## config.mk

```make
export PLATFORM = asap7
export DESIGN_NAME = icg_en_ctrl
export DESIGN_NICKNAME = d
export VERILOG_FILES = /design/src/rtl/icg_en_ctrl.sv
export SDC_FILE = /design/constraint.sdc
export NUM_CORES = 1
export LEC_CHECK = 0
export ABC_CLOCK_PERIOD_IN_PS = 346
export BUFFER_PORTS_ARGS = -buffer_cell BUFx4_ASAP7_75t_R
export CORE_UTILIZATION = 30
export CORNER = BC
export DETAILED_ROUTE_END_ITERATION = 12
export GPL_TIMING_DRIVEN = 0
export SYNTH_ARGS = -nofsm -noshare
export SYNTH_HDL_FRONTEND = slang
export SYNTH_SLANG_ARGS = --single-unit
export TNS_END_PERCENT = 30
```

## constraint.sdc

```tcl
# times in ps, capacitances in fF
create_clock -name clk -period 346 [get_ports clk]
set_input_delay 17.3 -clock clk [delete_from_list [all_inputs] [get_ports clk]]
set_output_delay 17.3 -clock clk [all_outputs]
set_load 1 [all_outputs]
```

## src/rtl/icg_en_ctrl.sv

```systemverilog
// Idle-timeout clock-gate enable controller.
// Counts consecutive idle cycles of the gated block and drops the ICG enable
// once the programmable threshold is reached. A wake request or a gate disable
// restores the clock. clk_rdy is held low for WAKE_LAT settle cycles.
// All logic runs on the free-running clock.
module icg_en_ctrl #(
    parameter int IDLE_CNT_W = 8,
    parameter int WAKE_LAT   = 2,
    parameter int CNT_W      = 16
) (
    input  logic                  clk,
    input  logic                  rst,
    input  logic                  busy,
    input  logic                  wake_req,
    input  logic [IDLE_CNT_W-1:0] cfg_idle_thresh,
    input  logic                  cfg_gate_dis,
    output logic                  icg_en,
    output logic                  clk_rdy,
    output logic                  gated,
    output logic [CNT_W-1:0]      gate_cnt
);

    // The settle counter must hold WAKE_LAT-1; keep at least one bit so the
    // WAKE_LAT=0 build (where WAKE is unreachable) still elaborates cleanly.
    localparam int WL_W = (WAKE_LAT > 1) ? $clog2(WAKE_LAT) : 1;
    localparam logic [WL_W-1:0] WAKE_LAST = WL_W'((WAKE_LAT > 0) ? WAKE_LAT - 1 : 0);

    typedef enum logic [1:0] {
        ST_RUN   = 2'd0,
        ST_GATED = 2'd1,
        ST_WAKE  = 2'd2
    } state_e;

    state_e                  state_q, state_d;
    logic [IDLE_CNT_W-1:0]   idle_cnt_q, idle_cnt_d;
    logic [WL_W-1:0]         wake_cnt_q, wake_cnt_d;
    logic [CNT_W-1:0]        gate_cnt_q, gate_cnt_d;
    logic                    icg_en_q, icg_en_d;
    logic                    clk_rdy_q, clk_rdy_d;
    logic                    gated_q, gated_d;

    logic                    idle;
    logic [IDLE_CNT_W:0]     idle_cnt_inc;
    logic                    thresh_hit;

    // Idle qualification and live threshold compare; the extra bit keeps
    // idle_cnt+1 from wrapping when the counter sits at all-ones.
    always_comb begin
        idle         = !busy && !wake_req && !cfg_gate_dis && (cfg_idle_thresh != '0);
        idle_cnt_inc = {1'b0, idle_cnt_q} + (IDLE_CNT_W+1)'(1);
        thresh_hit   = idle_cnt_inc >= {1'b0, cfg_idle_thresh};
    end

    // Next-state, counters and registered-output values.
    always_comb begin
        state_d    = state_q;
        idle_cnt_d = idle_cnt_q;
        wake_cnt_d = wake_cnt_q;
        gate_cnt_d = gate_cnt_q;

        case (state_q)
            ST_RUN: begin
                if (idle && thresh_hit) begin
                    state_d    = ST_GATED;
                    idle_cnt_d = '0;
                    if (gate_cnt_q != '1) begin
                        gate_cnt_d = gate_cnt_q + CNT_W'(1);
                    end
                end else if (idle) begin
                    idle_cnt_d = idle_cnt_inc[IDLE_CNT_W-1:0];
                end else begin
                    idle_cnt_d = '0;
                end
            end
            ST_GATED: begin
                // busy is frozen in the gated domain, so only wake sources matter.
                idle_cnt_d = '0;
                if (wake_req || cfg_gate_dis) begin
                    if (WAKE_LAT > 0) begin
                        state_d    = ST_WAKE;
                        wake_cnt_d = '0;
                    end else begin
                        state_d = ST_RUN;
                    end
                end
            end
            ST_WAKE: begin
                // Settle sequence always runs to completion, even if wake_req drops.
                idle_cnt_d = '0;
                if (wake_cnt_q == WAKE_LAST) begin
                    state_d    = ST_RUN;
                    wake_cnt_d = '0;
                end else begin
                    wake_cnt_d = wake_cnt_q + WL_W'(1);
                end
            end
            default: begin
                state_d    = ST_RUN;
                idle_cnt_d = '0;
                wake_cnt_d = '0;
            end
        endcase

        // Outputs are decoded from the next state so they are pure flop outputs.
        icg_en_d  = (state_d != ST_GATED);
        clk_rdy_d = (state_d == ST_RUN);
        gated_d   = (state_d == ST_GATED);
    end

    // State and output registers with synchronous reset to the clock-running state.
    always_ff @(posedge clk) begin
        if (rst) begin
            state_q    <= ST_RUN;
            idle_cnt_q <= '0;
            wake_cnt_q <= '0;
            gate_cnt_q <= '0;
            icg_en_q   <= 1'b1;
            clk_rdy_q  <= 1'b1;
            gated_q    <= 1'b0;
        end else begin
            state_q    <= state_d;
            idle_cnt_q <= idle_cnt_d;
            wake_cnt_q <= wake_cnt_d;
            gate_cnt_q <= gate_cnt_d;
            icg_en_q   <= icg_en_d;
            clk_rdy_q  <= clk_rdy_d;
            gated_q    <= gated_d;
        end
    end

    assign icg_en   = icg_en_q;
    assign clk_rdy  = clk_rdy_q;
    assign gated    = gated_q;
    assign gate_cnt = gate_cnt_q;

endmodule
```

==> run summary, run 1 <==
Synth top area cells: DFFHQNx1 33%, OA211x2 7.3%, INVx1 6.0%, OAI21x1 6.0%, OR3x1 4.5%
Worst Path Buf+Inv: 0
CP Capture Type: register
Final period utilization: 0.785
Fin nets: 259
Die Ht: 11.2 um
Antenna Violating Nets Remaining: 0
CTS root buf: BUFx2
Syn_nets: 222
Most numerous cell in the Yosys netlist: INVx1
Hold path depth: 3
Drt first pass iters: 3
Total length of routed wires: 486 um
Maximum level of the CTS H-tree: 2
Worst EP required: 374 ps
Slew at the pin closest to its max-slew limit: 45.1 ps
Pin count of the biggest net entering global routing: 11
Crit path arrival time: 299 ps
Hold Path End: state_q[0]
Pwr Total: 215 uW
Slew Limit Fails: 0
Hold WS: 4.83 ps
Cell Area, Synth: 25.4 um^2
M4 WL: 43 um
Area grow syn2layout: 21.8%
Slowest CP cell: DFFHQNx1
Grt total ovfl: 0
Seq/Total Area, Yosys: 0.332
Crit Path Category: register to register
Die area: 126 um^2
Stages on worst setup path: 7
First-pass GRT wire length: 798 um
Chip width: 11.2 um
Wire per inst: 1.55 um
Placeable Area: 81.8 um^2
Vias: 1969
CTS tree: built
Num rows: 33
FF+latch count, synth: 29
Worst r2r src: gate_cnt[1]
Fmax: 3.68 GHz
Warnings, synthesis: 1
Reg2reg setup slack: 74 ps
Peak VDD IR: 1.46 mV
HPWL Detailed: 374 um
Ys async rst share: 0
Number of hold violations in the final report: 0
Synth top area share: 0.332
Port Buffers: 29
Setup_tns: 0 ps
Latest clock arrival within the worst-skew pair: 36 ps
Wire length on M3: 216 um
Synth cell types: 34
Setup violators final: 0
I/O pins: 32
Yosys top cell by area: DFFHQNx1
All-Layer GR Usage: 0.0490
CTS Buf Count: 5
RSZ-0062 raised after global routing: false
Clock transition at path regs: 20 ps
Top_reg_cell synth: DFFHQNx1
Worst R2R End: gate_cnt[13]
DRC: 0
Clock skew: 2.85 ps
Vias in the first global route: 1782
Highest metal used: M5
CTS Buffer Depth: 2
Final Core Density: 0.379
Worst Hold Class: input pin to register
Via/cell ratio: 6.29
Share of layout cells above drive strength 1: 0.389
Max-cap check violation count: 0
Worst Setup Start Kind: register
Critical-path cell list: OR4x1 > OR3x2 > OR2x2 > OR5x2 > OR5x1 > OR4x1 > NAND2x1
Clock Sink Count: 29
Starting DRT DRC Count: 41
Status: complete, no violations
Max FO, Critical Path: 5
Power density over the cells: 6940 nW/um^2
Mapped Cells: 209
Reg2Reg Depth: 7
Slew Limit Headroom: 0.859
Antenna Cells: 0
Critical Path Max Stage Delay: 50 ps
Hold_sp: rst
Initial core utilization: 0.311
Synth top cells by count: 35 x INVx1, 29 x DFFHQNx1, 16 x OA211x2
Final min period: 272 ps
RD Place Congestion: 0.541
Syn Area/Cell: 0.122 um^2
Leak pwr: 19.9 nW
Top delay family on crit path: simple AND/OR/NAND/NOR gates
Most frequent CP cell: OR4x1
Post-CTS setup buffers: 0
WL M2: 209 um
[per-stage QoR]
stage	area, um^2	std cells	setup slack, ps
6_report	31.0	313	74.5
5_1_grt	31.0	313	69.7
4_1_cts	31.0	313	75.7
3_5_place_dp	30.3	304	74.3
3_3_place_gp	30.3	304	74.6
2_1_floorplan	25.4	209	84.2
[flip-flops by register name (all words and copies together) (netlist names)]
| name | count |
|---|---|
| clk_rdy | 1 |
| gate_cnt | 16 |
| icg_en | 1 |
| idle_cnt_q | 8 |
| state_q | 2 |
| wake_cnt_q | 1 |
[layout by cell type (no fill, tap or decap), types with 3 or more instances in the layout]
cell type / instances
INVx1: 35
DFFHQNx1: 29
BUFx4: 29
OA211x2: 16
BUFx2: 14
OAI21x1: 13
OR3x1: 13
AND3x1: 9
OR4x1: 9
NAND2x1: 8
AO21x1: 8
OR2x2: 6
AND2x2: 6
OA21x2: 6
NOR2x1: 5
AND4x1: 5
OR5x1: 5
AOI211x1: 4
BUFx4f: 3
OR4x2: 3
[cell type report]
| type | count | area [um^2] |
|---|---|---|
| Buffer | 11 | 1.09 |
| Clock buffer | 8 | 0.583 |
| Fill cell | 429 | 50.8 |
| Inverter | 35 | 1.53 |
| Multi-Input combinational cell | 134 | 14.4 |
| Sequential cell | 29 | 8.46 |
| Tap cell | 66 | 1.92 |
| Timing Repair Buffer | 30 | 3.03 |
[worst max path at each step]
stage | start | end | slack, ps
finish | gate_cnt[1] | gate_cnt[13] | 74
global route | gate_cnt[1] | gate_cnt[13] | 70
CTS | gate_cnt[1] | gate_cnt[13] | 76
detailed placement | gate_cnt[1] | gate_cnt[13] | 74
global placement | gate_cnt[1] | gate_cnt[13] | 75
floorplan | gate_cnt[1] | gate_cnt[13] | 84
[kinds of logic after synthesis]
logic type / synth area share
compound gates: 0.256
xor+xnor: 0.0189
buf+inv: 0.103
flops: 0.332
simple gates: 0.289
[tightest hold or removal path, delay by kind of cell]
kind            cells  cell delay, ps
buf+inv             2              28
compound gates      1               7
[routing by layer]
metal / GRT usage / vias up
M6: 0 / 0
M1: - / 816
M4: 0.0226 / 20
M7: 0 / -
M5: 0.0161 / 0
M2: 0.114 / 1039
M3: 0.0878 / 94
[where the power goes]
group          internal [mW]  total [mW]  switching (mW)
Combinational        0.00843      0.0170         0.00858
Clock                 0.0304      0.0724          0.0420
Sequential             0.126       0.126       0.0000643
Total                  0.164       0.215          0.0506
[repair_timing]
| item | CTS | global route |
|---|---|---|
| hold endpoints to repair | 4 | 0 |
| hold buffers | 1 | 0 |
| resized for setup | 0 | 0 |
Note: power is estimated with default switching activity, not from simulation.
==> run 2: changes to the inputs <==
ABC_CLOCK_PERIOD_IN_PS = 242   (was 346)
clock period = 242 ps   (was 346 ps; I/O delays follow)
==> run summary, run 2 (synthesis results as in run 1) <==
Critical-path cell list: BUFx6f > OR5x1 > BUFx3 > OA211x2 > OR3x1 > NOR2x1 > OR3x2 > NOR2x2 > AND3x4 > OA211x2 (was OR4x1 > OR3x2 > OR2x2 > OR5x2 > OR5x1 > OR4x1 > NAND2x1)
Maximum level of the CTS H-tree: 2 (unchanged)
Top delay family on crit path: simple AND/OR/NAND/NOR gates (unchanged)
Slew Limit Fails: 0 (unchanged)
DRC: 0 (unchanged)
Peak VDD IR: 2.63 mV (was 1.46 mV)
Placeable Area: 81.8 um^2 (unchanged)
Setup violators final: 17 (was 0)
Crit path arrival time: 282 ps (was 299 ps)
Worst EP required: 277 ps (was 374 ps)
Slowest CP cell: DFFHQNx1 (unchanged)
Power density over the cells: 10700 nW/um^2 (was 6940 nW/um^2)
Antenna Violating Nets Remaining: 0 (unchanged)
Clock transition at path regs: 21 ps (was 20 ps)
Hold_sp: wake_req (was rst)
Hold WS: 11.3 ps (was 4.83 ps)
RD Place Congestion: 0.542 (was 0.541)
Final period utilization: 1.02 (was 0.785)
Worst Path Buf+Inv: 2 (was 0)
Slew Limit Headroom: 0.858 (was 0.859)
Grt total ovfl: 0 (unchanged)
CTS root buf: BUFx2 (unchanged)
Vias: 2054 (was 1969)
Pin count of the biggest net entering global routing: 11 (unchanged)
Clock Sink Count: 29 (unchanged)
Number of hold violations in the final report: 0 (unchanged)
Die area: 126 um^2 (unchanged)
Share of layout cells above drive strength 1: 0.449 (was 0.389)
Num rows: 33 (unchanged)
Drt first pass iters: 3 (unchanged)
Starting DRT DRC Count: 68 (was 41)
Critical Path Start: idle_cnt_q[1] (was gate_cnt[1])
Slew at the pin closest to its max-slew limit: 45.6 ps (was 45.1 ps)
Fin nets: 279 (was 259)
Port Buffers: 29 (unchanged)
Area post-placement: 30.4 um^2 (was 30.3 um^2)
CTS Buf Count: 5 (unchanged)
Via/cell ratio: 6.17 (was 6.29)
Die Ht: 11.2 um (unchanged)
Leak pwr: 23.8 nW (was 19.9 nW)
Commonest non-fill, non-tap cell in the layout: INVx1 (unchanged)
Most frequent cells in the layout: 34 x INVx1, 29 x BUFx4, 27 x DFFHQNx1 (was 35 x INVx1, 29 x DFFHQNx1, 29 x BUFx4)
Clock skew: 3.30 ps (was 2.85 ps)
Critical Path Max Stage Delay: 40 ps (was 50 ps)
Layout Cells excl Fill: 333 (was 313)
Fmax: 4.05 GHz (was 3.68 GHz)
Max FO, Critical Path: 8 (was 5)
Worst r2r src: idle_cnt_q[1] (was gate_cnt[1])
Final Instance Area: 33.3 um^2 (was 31.0 um^2)
HPWL Detailed: 372 um (was 374 um)
Latest clock arrival within the worst-skew pair: 37 ps (was 36 ps)
I/O pins: 32 (unchanged)
Total length of routed wires: 503 um (was 486 um)
Antenna Cells: 0 (unchanged)
CTS tree: built (unchanged)
Failing checks: negative setup slack
Vias in the first global route: 1887 (was 1782)
Status: complete, but fails checks (was complete, no violations)
All-Layer GR Usage: 0.0514 (was 0.0490)
Final min period: 247 ps (was 272 ps)
Initial core utilization: 0.311 (unchanged)
Worst Hold Class: input pin to register (unchanged)
Wire per inst: 1.51 um (was 1.55 um)
Placed cells: 304 (unchanged)
CTS Buffer Depth: 2 (unchanged)
CP Capture Type: register (unchanged)
First-pass GRT wire length: 835 um (was 798 um)
Max-cap check violation count: 0 (unchanged)
Crit Path Category: register to register (unchanged)
Chip width: 11.2 um (unchanged)
Pre-CTS setup slack: -24.6 ps (was 74.3 ps)
Max reg flops: 16 (unchanged)
Worst Setup Start Kind: register (unchanged)
Most frequent CP cell: OA211x2 (was OR4x1)
Final worst slack: -4.97 ps (was 74.5 ps)
Setup_tns: -60.8 ps (was 0 ps)
Area grow syn2layout: 31.0% (was 21.8%)
RSZ-0062 raised after global routing: true (was false)
run 2: cell types whose count changed in the layout (fill, tap and decap cells not counted), sizes merged:
cell  previous run  this run
BUF             49        69
run 2: worst reg2reg max path, stage delays in order, from the launching register on:
cell and delay, ps:
DFFHQNx1 40, BUFx6f 17, OR5x1 32, BUFx3 17, OA211x2 23, OR3x1 23, NOR2x1 8, OR3x2 18
NOR2x2 15, AND3x4 27, OA211x2 27
run 2: cell type report:
cell class | count | area, um^2
fill | 425 | 48.5
inverter | 35 | 1.55
clock buffer | 8 | 0.904
tap | 66 | 1.92
timing repair buffer | 51 | 4.94
sequential | 29 | 8.49
multi-input combinational | 134 | 14.5
buffer | 10 | 1.05
run 2: what timing repair did:
item | CTS | global route
endpoints found under the setup margin | 24 | 24
gates resized for setup | 9 | 3
hold endpoints to repair | 5 | 1
pin swaps | 32 | 15
cloned | 1 | 0
hold buffers | 3 | 1
setup buffers | 15 | 2
run 2: per-layer routing:
layer	track usage	vias to the layer above	wire length [um]
M6	0	0	0
M5	0.0164	0	16
M2	0.116	1088	212
M7	0	-	0
M3	0.0958	90	230
M1	-	856	-
M4	0.0236	20	44
run 2: per-stage QoR:
stage	utilization	power [mW]
after detailed placement	0.371	0.211
after global placement	0.371	0.211
after floorplan	-	0.201
after CTS	0.402	0.361
final	0.407	0.358
after global routing	0.407	0.367
run 2: worst paths after layout:
check | to | slack (ps) | cells after the start
min | state_q[0] | 11 | 4
max | idle_cnt_q[7] | -5 | 10
max reg2reg | idle_cnt_q[7] | -5 | 10
min reg2reg | gate_cnt[14] | 43 | 1
run 2: power by group:
group,leakage (nW),switching (mW),internal (mW)
Sequential,4.79,0.000114,0.179
Combinational,18.3,0.0126,0.0132
Clock,0.718,0.0643,0.0884
==> run 3: changes to the inputs <==
CORE_UTILIZATION = 51   (was 30)
PLACE_DENSITY = 0.77   (was not set)
==> run summary, run 3 (synthesis results as in run 1) <==
Antenna Cells: 0 (unchanged)
Worst EP required: 271 ps (was 277 ps)
WL M2: 178 um (was 212 um)
RD Place Congestion: 0.526 (was 0.542)
Pre-CTS setup slack: -23.7 ps (was -24.6 ps)
Highest metal used: M5 (unchanged)
Via/cell ratio: 6.57 (was 6.17)
Final period utilization: 1.05 (was 1.02)
Area occupied by multi-input gates: 14.5 um^2 (unchanged)
Crit Path Category: register to register (unchanged)
Initial core utilization: 0.537 (was 0.311)
Chip width: 9.06 um (was 11.2 um)
Setup_tns: -167 ps (was -60.8 ps)
Antenna Violating Nets Remaining: 0 (unchanged)
Max-cap check violation count: 0 (unchanged)
Slew at the pin closest to its max-slew limit: 43.7 ps (was 45.6 ps)
Slew Limit Fails: 0 (unchanged)
Clock Sink Count: 29 (unchanged)
Worst Hold Class: input pin to register (unchanged)
Latest clock arrival within the worst-skew pair: 37 ps (about the same)
Fill count: 277 (was 425)
Final Instance Area: 32.3 um^2 (was 33.3 um^2)
Drt first pass iters: 3 (unchanged)
I/O pins: 32 (unchanged)
HPWL Detailed: 346 um (was 372 um)
Total length of routed wires: 480 um (was 503 um)
Vias: 2056 (was 2054)
CP Capture Type: register (unchanged)
Grt total ovfl: 0 (unchanged)
CTS Buffer Depth: 2 (unchanged)
Starting DRT DRC Count: 35 (was 68)
Max FO, Critical Path: 6 (was 8)
Placeable Area: 47.4 um^2 (was 81.8 um^2)
Slew Limit Headroom: 0.863 (was 0.858)
Wire length on M3: 237 um (was 230 um)
RSZ-0062 raised after global routing: true (unchanged)
CTS Buf Count: 5 (unchanged)
Setup violators final: 21 (was 17)
DRC: 0 (unchanged)
Leak pwr: 22.6 nW (was 23.8 nW)
Clock skew: 3.30 ps (about the same)
M4 WL: 48 um (was 44 um)
Peak VDD IR: 3.37 mV (was 2.63 mV)
CTS tree: built (unchanged)
Failing checks: negative setup slack (unchanged)
Sequential Area: 8.49 um^2 (unchanged)
Number of hold violations in the final report: 0 (unchanged)
Die Ht: 9.06 um (was 11.2 um)
Commonest non-fill, non-tap cell in the layout: INVx1 (unchanged)
Area post-placement: 29.9 um^2 (was 30.4 um^2)
Maximum level of the CTS H-tree: 2 (unchanged)
Clock transition at path regs: 22 ps (was 21 ps)
First-pass GRT wire length: 782 um (was 835 um)
Share of layout cells above drive strength 1: 0.441 (was 0.449)
Power density over the cells: 10700 nW/um^2 (about the same)
Die area: 82.1 um^2 (was 126 um^2)
All-Layer GR Usage: 0.0758 (was 0.0514)
Area grow syn2layout: 26.9% (was 31.0%)
Final min period: 254 ps (was 247 ps)
CTS root buf: BUFx2 (unchanged)
Pwr Total: 346 uW (was 358 uW)
Most frequent cells in the layout: 34 x INVx1, 29 x BUFx4, 27 x DFFHQNx1 (unchanged)
Fmax: 3.94 GHz (was 4.05 GHz)
Num rows: 25 (was 33)
Wire per inst: 1.53 um (was 1.51 um)
Fin nets: 275 (was 279)
Status: complete, but fails checks (unchanged)
Crit path arrival time: 283 ps (was 282 ps)
Worst Setup Start Kind: register (unchanged)
Final worst slack: -11.9 ps (was -4.97 ps)
Port Buffers: 29 (unchanged)
Vias in the first global route: 1890 (was 1887)
Max reg flops: 16 (unchanged)
Final Core Density: 0.682 (was 0.407)
Pin count of the biggest net entering global routing: 11 (unchanged)
-- run 3: cell types whose count changed in the layout (fill, tap and decap cells not counted) --
cell	previous run	this run
BUFx4f	0	4
BUFx3	18	13
BUFx12	2	1
BUFx6f	6	3
BUFx2	14	15
-- run 3: per-layer routing --
layer	track usage	vias up
M2	0.154	1083
M7	0	-
M4	0.0305	20
M6	0	0
M1	-	848
M5	0.0303	0
M3	0.154	105
-- run 3: final timing paths --
kind                            slack (ps)      endpoint          start  depth (start not counted)
worst min-delay path                    10  gate_cnt[14]            rst                          4
worst max register to register         -12   gate_cnt[7]  idle_cnt_q[5]                         10
worst min register to register          43  gate_cnt[14]   gate_cnt[14]                          1
worst max-delay path                   -12   gate_cnt[7]  idle_cnt_q[5]                         10
-- run 3: per-stage QoR --
step	instances	hold WS, ps
3_3_place_gp	288	28.1
2_1_floorplan	209	21.4
4_1_cts	307	9.01
3_5_place_dp	288	28.5
6_report	313	9.61
5_1_grt	313	8.53
-- run 3: final cells by class --
cell class / count / share of cell area
clock buffers: 8 / 0.0257
well taps: 50 / 0.0451
plain buffers: 10 / 0.0312
repair buffers: 47 / 0.139
flip-flops and latches: 29 / 0.263
inverters: 35 / 0.0479
multi-input cells: 134 / 0.448
-- run 3: timing repair --
item,CTS,global route
resized for setup,3,4
setup endpoints to repair,24,25
setup buffers,7,5
gates cloned,0,1
hold endpoints to repair,5,0
hold buffers,5,0
pin swaps,16,11
-- run 3: report_power, final --
part	total, mW	internal [mW]	switching (mW)
clock	0.140	0.0752	0.0651
combinational	0.0259	0.0131	0.0127
sequential	0.180	0.179	0.000104
-- run 3: critical path: stages (launching register included) --
cell and delay (ps):
DFFHQNx1 40, BUFx6f 16, OR4x1 34, OA211x2 26, OR4x1 32, AOI211x1 12
OA21x2 22, NOR2x2 15, BUFx4f 20, OA21x2 18, AOI211x1 10
